`config.mk`:
```
export PLATFORM = ihp-sg13g2
export DESIGN_NAME = seg_display_ctrl
export DESIGN_NICKNAME = d
export VERILOG_FILES = /design/src/rtl/seg_display_pkg.sv /design/src/rtl/seg_hex_encoder.sv /design/src/rtl/seg_display_ctrl.sv
export SDC_FILE = /design/constraint.sdc
export NUM_CORES = 1
export LEC_CHECK = 0
export BUFFER_PORTS_ARGS = -buffer_cell sg13g2_buf_4
export CORE_ASPECT_RATIO = 0.8
export CORE_MARGIN = 24
export CORE_UTILIZATION = 45
export CTS_CLUSTER_SIZE = 5
export DETAILED_ROUTE_END_ITERATION = 7
export PLACE_DENSITY = 0.65
export SLEW_MARGIN = 20
export SYNTH_ARGS = -nofsm -noshare
export SYNTH_HDL_FRONTEND = slang
export SYNTH_SLANG_ARGS = --single-unit
export TNS_END_PERCENT = 30
```
`constraint.sdc`:
```
create_clock -name clock -period 2.6 [get_ports clock]
set_input_delay 0.13 -clock clock [delete_from_list [all_inputs] [get_ports clock]]
set_output_delay 0.13 -clock clock [all_outputs]
set_load 0.03 [all_outputs]
```
`src/rtl/seg_display_pkg.sv`:
```
// Shared glyphs, modes and FSM states for the seven-segment display controller.
// All glyphs are active-low with bit order g..a.
package seg_display_pkg;

    localparam logic [6:0] GLYPH_0 = 7'b1000000;
    localparam logic [6:0] GLYPH_1 = 7'b1111001;
    localparam logic [6:0] GLYPH_2 = 7'b0100100;
    localparam logic [6:0] GLYPH_3 = 7'b0110000;
    localparam logic [6:0] GLYPH_4 = 7'b0011001;
    localparam logic [6:0] GLYPH_5 = 7'b0010010;
    localparam logic [6:0] GLYPH_6 = 7'b0000010;
    localparam logic [6:0] GLYPH_7 = 7'b1111000;
    localparam logic [6:0] GLYPH_8 = 7'b0000000;
    localparam logic [6:0] GLYPH_9 = 7'b0010000;
    localparam logic [6:0] GLYPH_A = 7'b0001000;
    localparam logic [6:0] GLYPH_B = 7'b0000011;
    localparam logic [6:0] GLYPH_C = 7'b1000110;
    localparam logic [6:0] GLYPH_D = 7'b0100001;
    localparam logic [6:0] GLYPH_E = 7'b0000110;
    localparam logic [6:0] GLYPH_F = 7'b0001110;

    localparam logic [6:0] SEG_BLANK = 7'h7F;
    localparam logic [6:0] SEG_DASH  = 7'b0111111;

    typedef enum logic {
        MODE_HEX = 1'b0,
        MODE_DEC = 1'b1
    } mode_e;

    typedef enum logic {
        ST_IDLE    = 1'b0,
        ST_CONVERT = 1'b1
    } state_e;

    // Double-dabble correction: a BCD digit of 5 or more overflows when doubled.
    function automatic logic [3:0] bcd_adjust(input logic [3:0] digit);
        if (digit >= 4'd5) begin
            return digit + 4'd3;
        end else begin
            return digit;
        end
    endfunction

endpackage

```
`src/rtl/seg_hex_encoder.sv`:
```
// Combinational nibble-to-glyph encoder, one instance per display digit.
module seg_hex_encoder
    import seg_display_pkg::*;
(
    input  logic [3:0] nibble_i,
    output logic [6:0] glyph_o
);

    // Map each nibble onto its active-low glyph.
    always_comb begin
        case (nibble_i)
            4'h0:    glyph_o = GLYPH_0;
            4'h1:    glyph_o = GLYPH_1;
            4'h2:    glyph_o = GLYPH_2;
            4'h3:    glyph_o = GLYPH_3;
            4'h4:    glyph_o = GLYPH_4;
            4'h5:    glyph_o = GLYPH_5;
            4'h6:    glyph_o = GLYPH_6;
            4'h7:    glyph_o = GLYPH_7;
            4'h8:    glyph_o = GLYPH_8;
            4'h9:    glyph_o = GLYPH_9;
            4'hA:    glyph_o = GLYPH_A;
            4'hB:    glyph_o = GLYPH_B;
            4'hC:    glyph_o = GLYPH_C;
            4'hD:    glyph_o = GLYPH_D;
            4'hE:    glyph_o = GLYPH_E;
            4'hF:    glyph_o = GLYPH_F;
            default: glyph_o = SEG_BLANK;
        endcase
    end

endmodule

```
`src/rtl/seg_display_ctrl.sv`:
```
// Seven-segment display controller: hex writes show immediately, decimal writes run a
// bit-serial double-dabble first. Define SEG_DISPLAY_BLINK_EN to add per-digit blinking.
module seg_display_ctrl
    import seg_display_pkg::*;
#(
    parameter int NUM_DIGITS = 8,
    parameter int DATA_W     = 32,
    parameter int BLINK_DIV  = 25000000
) (
    input  logic                    clock,
    input  logic                    reset,
    input  logic                    wr_en,
    input  logic [DATA_W-1:0]       wr_data,
    input  logic                    wr_mode,
    input  logic [NUM_DIGITS-1:0]   digit_en,
`ifdef SEG_DISPLAY_BLINK_EN
    input  logic [NUM_DIGITS-1:0]   blink_mask,
`endif
    output logic                    busy,
    output logic                    wr_drop,
    output logic                    overflow,
    output logic [7*NUM_DIGITS-1:0] seg
);

    localparam int HEX_W = 4 * NUM_DIGITS;
    localparam int PAD_W = (DATA_W > HEX_W) ? DATA_W : HEX_W;
    localparam int CNT_W = $clog2(DATA_W);

    state_e                  state_q;
    logic                    busy_q;
    logic                    wr_drop_q;
    logic                    overflow_q;
    logic                    shown_q;
    logic [HEX_W-1:0]        disp_q;
    logic [DATA_W-1:0]       src_q;
    logic [HEX_W-1:0]        bcd_q;
    logic [HEX_W-1:0]        bcd_d;
    logic                    conv_ovf_q;
    logic [CNT_W-1:0]        bit_cnt_q;

    logic [PAD_W-1:0]        wr_pad_s;
    logic [HEX_W-1:0]        bcd_adj_s;
    logic                    carry_s;
    logic [7*NUM_DIGITS-1:0] glyph_s;
    logic [7*NUM_DIGITS-1:0] seg_s;
    logic [NUM_DIGITS-1:0]   blink_off_s;

    // Zero-extended so nibbles above DATA_W read as 0.
    assign wr_pad_s = PAD_W'(wr_data);

    // One double-dabble step: add-3 correction on each digit, then shift in the next source bit.
    always_comb begin
        bcd_adj_s = '0;
        for (int i = 0; i < NUM_DIGITS; i++) begin
            bcd_adj_s[4*i +: 4] = bcd_adjust(bcd_q[4*i +: 4]);
        end
        bcd_d   = {bcd_adj_s[HEX_W-2:0], src_q[DATA_W-1]};
        carry_s = bcd_adj_s[HEX_W-1];
    end

    // Write acceptance, decimal conversion FSM and display storage.
    always_ff @(posedge clock or posedge reset) begin
        if (reset) begin
            state_q    <= ST_IDLE;
            busy_q     <= 1'b0;
            wr_drop_q  <= 1'b0;
            overflow_q <= 1'b0;
            shown_q    <= 1'b0;
            disp_q     <= '0;
            src_q      <= '0;
            bcd_q      <= '0;
            conv_ovf_q <= 1'b0;
            bit_cnt_q  <= '0;
        end else begin
            wr_drop_q <= 1'b0;
            case (state_q)
                ST_IDLE: begin
                    if (wr_en) begin
                        if (mode_e'(wr_mode) == MODE_DEC) begin
                            state_q    <= ST_CONVERT;
                            busy_q     <= 1'b1;
                            src_q      <= wr_data;
                            bcd_q      <= '0;
                            conv_ovf_q <= 1'b0;
                            bit_cnt_q  <= '0;
                        end else begin
                            disp_q     <= wr_pad_s[HEX_W-1:0];
                            overflow_q <= 1'b0;
                            shown_q    <= 1'b1;
                        end
                    end
                end
                ST_CONVERT: begin
                    wr_drop_q  <= wr_en;
                    bcd_q      <= bcd_d;
                    src_q      <= {src_q[DATA_W-2:0], 1'b0};
                    conv_ovf_q <= conv_ovf_q | carry_s;
                    bit_cnt_q  <= bit_cnt_q + CNT_W'(1);
                    // The display only changes once the last source bit is in.
                    if (bit_cnt_q == CNT_W'(DATA_W - 1)) begin
                        state_q    <= ST_IDLE;
                        busy_q     <= 1'b0;
                        disp_q     <= bcd_d;
                        overflow_q <= conv_ovf_q | carry_s;
                        shown_q    <= 1'b1;
                    end
                end
                default: begin
                    state_q <= ST_IDLE;
                    busy_q  <= 1'b0;
                end
            endcase
        end
    end

`ifdef SEG_DISPLAY_BLINK_EN
    localparam int BLINK_CNT_W = (BLINK_DIV > 1) ? $clog2(BLINK_DIV) : 1;

    logic [BLINK_CNT_W-1:0] blink_cnt_q;
    logic                   blink_phase_q;

    // Free-running blink timebase; the phase flips each time the counter wraps.
    always_ff @(posedge clock or posedge reset) begin
        if (reset) begin
            blink_cnt_q   <= '0;
            blink_phase_q <= 1'b0;
        end else if (blink_cnt_q == BLINK_CNT_W'(BLINK_DIV - 1)) begin
            blink_cnt_q   <= '0;
            blink_phase_q <= ~blink_phase_q;
        end else begin
            blink_cnt_q   <= blink_cnt_q + BLINK_CNT_W'(1);
        end
    end

    assign blink_off_s = blink_mask & {NUM_DIGITS{blink_phase_q}};
`else
    assign blink_off_s = '0;
`endif

    for (genvar g = 0; g < NUM_DIGITS; g++) begin : g_enc
        seg_hex_encoder u_enc (
            .nibble_i (disp_q[4*g +: 4]),
            .glyph_o  (glyph_s[7*g +: 7])
        );
    end

    // Per-digit gating; digit_en must act without waiting for a clock edge.
    always_comb begin
        seg_s = '1;
        for (int i = 0; i < NUM_DIGITS; i++) begin
            if (!digit_en[i] || !shown_q || blink_off_s[i]) begin
                seg_s[7*i +: 7] = SEG_BLANK;
            end else if (overflow_q) begin
                seg_s[7*i +: 7] = SEG_DASH;
            end else begin
                seg_s[7*i +: 7] = glyph_s[7*i +: 7];
            end
        end
    end

    assign seg      = seg_s;
    assign busy     = busy_q;
    assign wr_drop  = wr_drop_q;
    assign overflow = overflow_q;

endmodule

```
==> results of run 1 <==
## power groups by stage
| stage | Clock, mW | Sequential [mW] | Combinational, mW |
|---|---|---|---|
| after global routing | 1.48 | 3.79 | 4.49 |
| after global placement | 0 | 3.71 | 4.03 |
| after detailed placement | 0 | 3.72 | 4.05 |
| after floorplan | 0 | 3.38 | 3.24 |
| final | 1.39 | 3.70 | 4.05 |
| after CTS | 1.41 | 3.70 | 4.08 |
## worst paths after layout
| kind | startpoint | endpoint | slack (ps) |
|---|---|---|---|
| setup / recovery | shown_q | seg[29] | 900 |
| hold / removal | wr_data[0] | src_q[0] | 10 |
| setup reg to reg | state_q | disp_q[17] | 1060 |
| hold reg to reg | src_q[15] | src_q[16] | 280 |
| max in group asynchronous | reset | bcd_q[19] | 1690 |
| min in group asynchronous | reset | bcd_q[10] | 130 |
## per-stage QoR
step,setup slack [ps],cells,util [%],cell area (um2)
after floorplan,424,1024,-,13600
after global placement,1090,1122,50.7,14900
after detailed placement,1070,1122,50.7,14900
after CTS,809,1144,53.3,15700
after global routing,738,1144,53.3,15700
final,899,1144,53.3,15700
## logic make-up after synthesis
kind of cell / count (synthesis) / synth area share [%]
flip-flops: 107 / 38.5
buffers and inverters: 163 / 9.42
XOR/XNOR: 21 / 2.24
AO/OA/AOI/OAI: 338 / 23.7
AND/OR/NAND/NOR: 367 / 22.5
multiplexers: 28 / 3.73
## layout by cell type, fill, tap and decap left out
cell / instances
and2_1: 52
nand2_1: 130
a21o_1: 8
buf_16: 16
nand4_1: 1
buf_1: 112
buf_4: 102
mux2_1: 28
inv_1: 52
o21ai_1: 169
a22oi_1: 22
buf_8: 1
a221oi_1: 16
nand3b_1: 10
or2_1: 19
nand3_1: 18
nand2b_1: 21
nor2b_2: 1
and4_1: 1
nor2_1: 47
dfrbpq_1: 107
xor2_1: 4
nand2_2: 4
nor2b_1: 53
a21oi_1: 123
nor3_1: 10
xnor2_1: 17
## cell type report
cell class                      count  area [um2]
Clock buffer                       17         749
Clock inverter                      5        27.2
Fill cell                        1731       13700
Inverter                           47         256
Multi-Input combinational cell    754        7100
Sequential cell                   107        5240
Timing Repair Buffer              214        2290
## routing by layer
metal	vias to the layer above	share of wire, %
Metal2	3120	45
Metal3	80	53
Metal5	-	0
Metal1	3754	-
Metal4	0	1.3
## worst register-to-register path: stages, from the launching register on
cell      delay (ps)
dfrbpq_1         180
buf_1            130
and2_1           110
a22oi_1          250
buf_1            220
buf_1            170
buf_1            170
mux2_1           180
## registers in the layout, indices dropped and copies added, names as in the netlist, 5 cells and up
signal,cells
bit_cnt_q,5
bcd_q,32
src_q,32
disp_q,32
==> impl_metrics.yaml, run 1 <==
run_status:
  outcome: "complete, but fails checks"
  violations: "fanout limit"
floorplan:
  num_tap_cells: 0
  rows: 40
  die_area_mm2: 0.0494
  pin_count: 103
  start_util_pct: 46.3
  die_w_um: 243
  core_area_mm2: 0.0294
  fp.dieH_um: 204
synth:
  yosys.area.top_type: "dfrbpq_1"
  netlist_top_cells_count: "o21ai_1 (169), nand2_1 (130), a21oi_1 (123)"
  syn_nets: 1068
  yosysUniqueCellTypes: 28
  synth-main-ff-cell: "dfrbpq_1"
  yosysTopAreaCellShare_pct: 38.5
  netlist_instances: 1024
  post_synth.cell_area_avg_um2: 13.3
  synthTopCellsByArea: "dfrbpq_1 (38%), o21ai_1 (11%), a21oi_1 (8.2%)"
  ys_seq_area_share_pct: 38.5
  ys_seq_elements: 107
  yosysMostFrequentCell: "o21ai_1"
  ys_warn_count: 1
  syn_area_mm2: 0.0136
cts:
  cts_setup_buffers: 0
  cts.sinks: 107
  cts_tree: "built"
  cts_htree_levels: 4
  clockRootBuffer: "buf_8"
  clockBufferDepth: 2
  ctsHoldBuffers: 0
  cts.clk_slew.worst_paths_ps: 30
  cts_buffers: 17
  clk-insertion-delay-late_ps: 300
  cts_resized: 0
route:
  drt-initial-drc-count: 229
  antenna_left: 0
  routedWlPerCell_um: 24.5
  vias: 6954
  wl_metal3_um: 14900
  drc: 0
  firstDrtPassIters: 4
  wl_metal2_um: 12700
  dr_wl_metal4_um: 377
  vias_per_cell: 6.08
  routed_wl_um: 28000
sta:
  finalSetupViolations: 0
  fmax_mhz: 588
  worst_slew_pin_slew_ps: 298
  fin_setup_tns_ps: 0
  drv_fanout: 1
  finalHoldViolations: 0
  clock_skew_ps: 7.68
  period_minus_slack_ps: 1700
  maxSlewViolCount: 0
  holdWs_ps: 13.8
  slew_headroom_pct: 88.1
  grt_setup_unrepaired: "no"
  fin_crit_sh_pct: 65.4
worst_setup_path:
  reg2regPathDepth: 7
  slowest_stage: "nor2b_2"
  worstSetupEndpointType: "primary output"
  critical-path-top-delay-family: "simple AND/OR/NAND/NOR gates"
  required_ps: 2470
  crit_path_start_kind: "register"
  crit_type: "reg2out"
  cp_num_buf_inv: 2
  worstPathMaxFanout: 8
  crit_arrival_ps: 1570
  max_stage_delay_ps: 280
  path_cells: "nor2b_2 > buf_1 > and2_1 > o21ai_1 > a21o_1 > buf_4"
  path_depth: 6
power_and_ir_drop:
  ir_worst_vdd_v: 0.0147
  p_int_mw: 5.86
  swShare_pct: 35.8
  pwr-share-clk_pct: 15.2
  switching_power_mw: 3.27
  p_total_mw: 9.14
  leakagePower_nw: 939
  power_frac_comb_pct: 44.3
  power_frac_seq_pct: 40.5
  pwr_density_cell_mw_per_mm2: 583
hold_path:
  min_path_cells: 3
  hold_path.class: "in2reg"
placed_design:
  port-buffer-count: 102
  dpl.hpwl_um: 22700
  place.gp.congestion: 0.531
global_route:
  grtUsagemetal4_pct: 0
  grt_pass1_vias: 7151
  grtUsageTotal_pct: 7.54
  antenna_found_initial: 0
  grt_max_degree: 17
  overflow: 0
  grt-busiest-layer: "Metal2"
  grt_pass1_wl_um: 44500
  grt_util_metal3_pct: 14.4
  use_metal2_pct: 15.8
finish:
  final_net_count: 1185
  layout-drive-gt1-share_pct: 10.8
  syn_to_final_growth_pct: 15.0
  diodes: 0
run:
  max-cap-violations: 0
(Power assumes the default switching activity.)
==> inputs of run 2 (changes only) <==
--- a/config.mk
+++ b/config.mk
@@ -5,13 +5,14 @@
 export SDC_FILE = /design/constraint.sdc
 export NUM_CORES = 1
 export LEC_CHECK = 0
+export ABC_AREA = 1
 export BUFFER_PORTS_ARGS = -buffer_cell sg13g2_buf_4
 export CORE_ASPECT_RATIO = 0.8
 export CORE_MARGIN = 24
 export CORE_UTILIZATION = 45
 export CTS_CLUSTER_SIZE = 5
 export DETAILED_ROUTE_END_ITERATION = 7
-export PLACE_DENSITY = 0.65
+export PLACE_DENSITY = 0.68
 export SLEW_MARGIN = 20
 export SYNTH_ARGS = -nofsm -noshare
 export SYNTH_HDL_FRONTEND = slang
==> constraint.sdc (replaced) <==
create_clock -name clock -period 1.4 [get_ports clock]
set_input_delay 0.07 -clock clock [delete_from_list [all_inputs] [get_ports clock]]
set_output_delay 0.07 -clock clock [all_outputs]
set_load 0.03 [all_outputs]
==> impl_metrics.yaml, run 2 <==
power_and_ir_drop:
  ir_worst_vdd_v: 0.0341
  p_total_mw: 15.6
  pwr_density_cell_mw_per_mm2: 1060
  leakagePower_nw: 830
synth:
  post_synth.cell_area_avg_um2: 13.3
  syn_nets: 977
  netlist_top_cells_count: "nand2_1 (160), o21ai_1 (133), inv_1 (126)"
  synthTopCellsByArea: "dfrbpq_1 (42%), o21ai_1 (9.7%), nand2_1 (9.4%)"
  yosysMostFrequentCell: "nand2_1"
  ys_warn_count: 1
  yosys.area.top_type: "dfrbpq_1"
  yosysTopAreaCellShare_pct: 42.2
  ys_seq_elements: 107
  yosysUniqueCellTypes: 27
  synth-main-ff-cell: "dfrbpq_1"
  ys_seq_area_share_pct: 42.2
  netlist_instances: 933
  syn_area_mm2: 0.0124
sta:
  maxSlewViolCount: 0
  grt_setup_unrepaired: "no"
  slew_headroom_pct: 89.8
  fmax_mhz: 784
  clock_skew_ps: 7.44
  fin_setup_tns_ps: 0
  fin_crit_sh_pct: 91.1
  drv_fanout: 1
  finalHoldViolations: 0
  finalSetupViolations: 0
  holdWs_ps: 4.73
  period_minus_slack_ps: 1280
  worst_slew_pin_slew_ps: 255
finish:
  register_area_mm2: 0.00524
  final_net_count: 1129
  largest_registers: "bcd_q (32), disp_q (32), src_q (32)"
  stdcell_count: 1088
  syn_to_final_growth_pct: 18.7
  final_common_cell: "nand2_1"
  fillers: 1524
  multiInputGateArea_mm2: 0.00563
  final_cell_mix: "nand2_1 (160), o21ai_1 (133), inv_1 (130), nand3_1 (114), dfrbpq_1 (106)"
  utilization_pct: 55.4
  layout-drive-gt1-share_pct: 17.6
  diodes: 0
worst_setup_path:
  max_stage_delay_ps: 240
  worstReg2RegEnd: "src_q[12]"
  crit_type: "reg2out"
  reg2regPathDepth: 5
  worstPathMaxFanout: 8
  required_ps: 1330
  crit_arrival_ps: 1210
  worstSetupEndpointType: "primary output"
  rr_startpoint: "state_q"
  cp-endpoint: "seg[45]"
  path_cells: "buf_4 > nand3_1 > buf_1 > inv_1 > nand4_1 > buf_4"
  crit_top_cell: "buf_4"
  crit_path_start_kind: "register"
  startpoint: "shown_q"
  cp_num_buf_inv: 4
  path_depth: 6
  critical-path-top-delay-family: "buffers and inverters"
  r2r_slack_ps: 160
  slowest_stage: "dfrbpq_2"
route:
  routed_wl_um: 25400
  drt-initial-drc-count: 392
  wl_metal2_um: 13400
  antenna_left: 0
  dr_wl_metal4_um: 471
  vias_per_cell: 5.86
  drc: 0
  routedWlPerCell_um: 23.3
  vias: 6371
  wl_metal3_um: 11600
  firstDrtPassIters: 4
global_route:
  grt_pass1_vias: 6674
  grt_max_degree: 17
  grtUsageTotal_pct: 7.54
  overflow: 0
  grt_pass1_wl_um: 41100
  antenna_found_initial: 0
floorplan:
  die_area_mm2: 0.0459
  die_w_um: 234
  core_area_mm2: 0.0266
  fp.dieH_um: 197
  pin_count: 103
  start_util_pct: 46.6
  num_tap_cells: 0
  rows: 38
cts:
  cts.clk_slew.worst_paths_ps: 30
  cts.sinks: 107
  clockBufferDepth: 2
  clk-insertion-delay-late_ps: 300
  cts_tree: "built"
  clockRootBuffer: "buf_8"
  cts_htree_levels: 4
  cts_buffers: 17
placed_design:
  port-buffer-count: 102
  place.gp.congestion: 0.509
  dpl.hpwl_um: 20600
  place_inst: 1055
run_status:
  violations: "fanout limit"
  outcome: "complete, but fails checks"
hold_path:
  hold_path.class: "in2reg"
run:
  max-cap-violations: 0
-- run 2: cell types whose count changed after synthesis, moves of 18 or more --
cell	before	now
a21oi_1	123	52
and2_1	52	0
buf_1	84	15
inv_1	47	126
mux2_1	28	0
nand2_1	130	160
nand2b_1	21	3
nand3_1	18	114
nor2b_1	53	17
o21ai_1	169	133
or2_1	19	1
-- run 2: how the worst min path moves through the flow --
| stage | from | to | slack (ps) | cells after the start |
|---|---|---|---|---|
| final | wr_data[15] | src_q[15] | 5 | 3 |
| after global routing | wr_data[15] | src_q[15] | 4 | 3 |
| after CTS | wr_data[15] | src_q[15] | 6 | 3 |
| after detailed placement | wr_en | wr_drop | 240 | 3 |
| after global placement | wr_en | wr_drop | 250 | 3 |
| after floorplan | wr_en | wr_drop | 150 | 2 |
-- run 2: power breakdown --
| group | total, mW | switching, mW | internal (mW) |
|---|---|---|---|
| combinational | 6.23 | 3.98 | 2.25 |
| sequential | 6.79 | 0.718 | 6.07 |
| clock | 2.60 | 0.877 | 1.72 |
| total | 15.6 | 5.58 | 10.0 |
-- run 2: metrics by stage --
stage,area [um2],setup WS (ps)
detailed placement,13800,164
finish,14700,124
global placement,13800,226
global route,14700,3.86
floorplan,12400,185
CTS,14700,85.0
-- run 2: cells by family after synthesis --
| logic type | count (synthesis) | synth area share (%) |
|---|---|---|
| xor gates and xnor gates | 8 | 0.936 |
| and+or+nand+nor | 402 | 26.9 |
| AOI/OAI and AO/OA | 224 | 17.5 |
| DFF | 107 | 42.2 |
| buffers and inverters | 192 | 12.4 |
-- run 2: per-layer routing --
| layer | part of all wire (%) | GRT usage (%) |
|---|---|---|
| Metal2 | 53 | 18.2 |
| Metal3 | 46 | 12.4 |
| Metal4 | 1.9 | 0.227 |
| Metal5 | 0 | 0 |
-- run 2: tightest hold or removal path, cell delays in order --
cell and delay, ps:
buf_4 60, nand3_1 40, nand3_1 80
-- run 2: cell type report --
| cell class | instances | share of cell area (%) |
|---|---|---|
| multi-input cells | 634 | 38.2 |
| flip-flops and latches | 107 | 35.6 |
| repair buffers | 193 | 15.9 |
| clock buffers | 17 | 5.08 |
| inverters | 132 | 5.04 |
| clock inverters | 5 | 0.185 |
-- run 2: what timing repair did --
action                                  CTS  global route
setup buffers                             0             1
endpoints found under the setup margin    1             1
pin swaps                                 0             1
hold endpoints to repair                 10             0
hold buffers                             10             0
resized for setup                         1             0
==> inputs of run 3 (changes only) <==
--- a/config.mk
+++ b/config.mk
@@ -8,13 +8,15 @@
 export ABC_AREA = 1
 export BUFFER_PORTS_ARGS = -buffer_cell sg13g2_buf_4
 export CORE_ASPECT_RATIO = 0.8
-export CORE_MARGIN = 24
+export CORE_MARGIN = 25
 export CORE_UTILIZATION = 45
 export CTS_CLUSTER_SIZE = 5
 export DETAILED_ROUTE_END_ITERATION = 7
+export GPL_ROUTABILITY_DRIVEN = 0
 export PLACE_DENSITY = 0.68
 export SLEW_MARGIN = 20
 export SYNTH_ARGS = -nofsm -noshare
 export SYNTH_HDL_FRONTEND = slang
+export SYNTH_HIERARCHICAL = 1
 export SYNTH_SLANG_ARGS = --single-unit
 export TNS_END_PERCENT = 30
==> impl_metrics.yaml, run 3 <==
run_status:
  outcome: "complete, but fails checks"
  violations: "fanout limit"
worst_setup_path:
  crit_path_start_kind: "register"
  worstSetupEndpointType: "primary output"
  max_stage_delay_ps: 240
  r2r_slack_ps: 150
  worstPathMaxFanout: 6
  critical-path-top-delay-family: "simple AND/OR/NAND/NOR gates"
  reg2regPathDepth: 7
  required_ps: 1330
  path_cells: "buf_2 > nand2_1 > nor2_1 > nand2b_1 > buf_4"
  rr_startpoint: "bit_cnt_q[0]"
  startpoint: "shown_q"
  crit_type: "reg2out"
  worstReg2RegEnd: "disp_q[1]"
  cp_num_buf_inv: 2
  slowest_stage: "dfrbpq_1"
  crit_arrival_ps: 1220
route:
  vias_per_cell: 5.67
  routedWlPerCell_um: 23.0
  firstDrtPassIters: 4
  vias: 6539
  drc: 0
  routed_wl_um: 26500
  antenna_left: 0
  drt-initial-drc-count: 229
placed_design:
  dpl.hpwl_um: 21600
  port-buffer-count: 102
finish:
  diodes: 0
  layout-drive-gt1-share_pct: 25.4
  syn_to_final_growth_pct: 18.9
  final_net_count: 1195
  largest_registers: "bcd_q (32), disp_q (32), src_q (32)"
  final_cell_mix: "nand2_1 (202), dfrbpq_1 (106), buf_4 (103), nand2b_1 (85), inv_1 (79)"
  final_common_cell: "nand2_1"
cts:
  cts_setup_buffers: 0
  cts_buffers: 17
  cts_tree: "built"
  clk-insertion-delay-late_ps: 300
  cts.sinks: 107
  cts.clk_slew.worst_paths_ps: 30
  cts_htree_levels: 4
  clockBufferDepth: 2
  clockRootBuffer: "buf_8"
floorplan:
  fp.dieH_um: 203
  die_area_mm2: 0.0491
  start_util_pct: 45.8
  core_area_mm2: 0.0289
  num_tap_cells: 0
  rows: 40
  pin_count: 103
  die_w_um: 242
global_route:
  grtUsageTotal_pct: 7.16
  antenna_found_initial: 0
  grt_pass1_wl_um: 42000
  grt_pass1_vias: 6821
  grt_max_degree: 17
  overflow: 0
synth:
  yosysTopAreaCellShare_pct: 39.7
  yosysUniqueCellTypes: 28
  netlist_instances: 976
  synth-main-ff-cell: "dfrbpq_1"
  ys_seq_area_share_pct: 39.7
  netlist_top_cells_count: "nand2_1 (202), dfrbpq_1 (107), nand2b_1 (85)"
  synthTopCellsByArea: "dfrbpq_1 (40%), nand2_1 (11%), nand2b_1 (5.8%)"
  syn_nets: 1020
  yosys.area.top_type: "dfrbpq_1"
  yosysMostFrequentCell: "nand2_1"
  ys_warn_count: 11
  syn_area_mm2: 0.0132
  ys_seq_elements: 107
  post_synth.cell_area_avg_um2: 13.5
hold_path:
  hold_path.class: "in2reg"
  min_path_cells: 4
  whs_endpoint: "disp_q[13]"
  hold_start: "wr_data[13]"
sta:
  finalHoldViolations: 0
  finalSetupViolations: 0
  holdWs_ps: 52.4
  fin_setup_tns_ps: 0
  grt_setup_unrepaired: "no"
  slew_headroom_pct: 89.5
  fmax_mhz: 777
  fin_crit_sh_pct: 92.0
  period_minus_slack_ps: 1290
  worst_slew_pin_slew_ps: 264
  clock_skew_ps: 3.17
  maxSlewViolCount: 0
  drv_fanout: 1
power_and_ir_drop:
  ir_worst_vdd_v: 0.0197
  p_total_mw: 17.0
  pwr_density_cell_mw_per_mm2: 1080
  leakagePower_nw: 926
run:
  max-cap-violations: 0
-- run 3: changes by cell type in the layout (fill, tap and decap cells not counted), sizes merged, moves of 5 or more --
| cell | previous run | this run |
|---|---|---|
| a22oi | 16 | 31 |
| nor2b | 17 | 23 |
| nor2 | 71 | 85 |
| dlygate4sd3 | 10 | 2 |
| buf | 200 | 205 |
| nand2 | 178 | 249 |
| nand3 | 114 | 60 |
| nand4 | 14 | 0 |
| inv | 137 | 111 |
| a21oi | 68 | 77 |
| nor3 | 3 | 10 |
| o21ai | 133 | 76 |
| and2 | 0 | 15 |
| nand2b | 3 | 85 |
-- run 3: per-stage QoR --
| stage | utilization [%] | setup WS (ps) | cell area [um2] | std cells |
|---|---|---|---|---|
| 6_report | 54.4 | 112 | 15700 | 1154 |
| 5_1_grt | 54.4 | 0.757 | 15700 | 1154 |
| 4_1_cts | 54.3 | 28.4 | 15700 | 1154 |
| 3_5_place_dp | 51.5 | 165 | 14900 | 1130 |
| 3_3_place_gp | 51.5 | 223 | 14900 | 1130 |
| 2_1_floorplan | - | 185 | 13200 | 976 |
-- run 3: kinds of logic (layout without fill, tap and decap cells) --
logic type | Yosys count | after routing | synth area share (%)
flops | 107 | 107 | 39.7
compound gates | 188 | 188 | 14.7
simple gates | 533 | 533 | 34.8
xor+xnor | 8 | 8 | 0.879
buf+inv | 140 | 318 | 9.93
-- run 3: cell type report --
type / count / area [um2]
Clock buffer: 17 / 749
Multi-Input combinational cell: 729 / 6680
Inverter: 106 / 769
Clock inverter: 5 / 27.2
Sequential cell: 107 / 5240
Fill cell: 1666 / 13200
Timing Repair Buffer: 190 / 2240
-- run 3: tightest hold or removal path, cell delays in order --
cell and delay, ps:
buf_4 60, nor2b_1 80, a21oi_1 60, a21oi_2 50
-- run 3: metal layers --
metal	wire length (um)	global-route usage [%]	vias to the layer above
Metal4	358	0	0
Metal3	12400	12.3	69
Metal2	13800	16.7	2897
Metal1	-	-	3573
Metal5	0	0	-
-- run 3: power breakdown --
group / internal [mW] / switching, mW
clock network: 1.72 / 0.880
registers: 6.03 / 0.987
logic: 3.16 / 4.18
-- run 3: what timing repair did --
item | CTS | global route
hold buffers | 2 | 0
gates resized for setup | 0 | 6
endpoints found under the hold margin | 2 | 0
setup endpoints to repair | 0 | 27
-- run 3: worst max-delay path by stage --
stage	depth (start not counted)	slack, ps	to
floorplan	1	190	bcd_q[0]
global placement	7	220	disp_q[0]
detailed placement	7	170	disp_q[3]
CTS	5	30	seg[29]
global route	5	0.8	seg[24]
finish	5	110	seg[24]
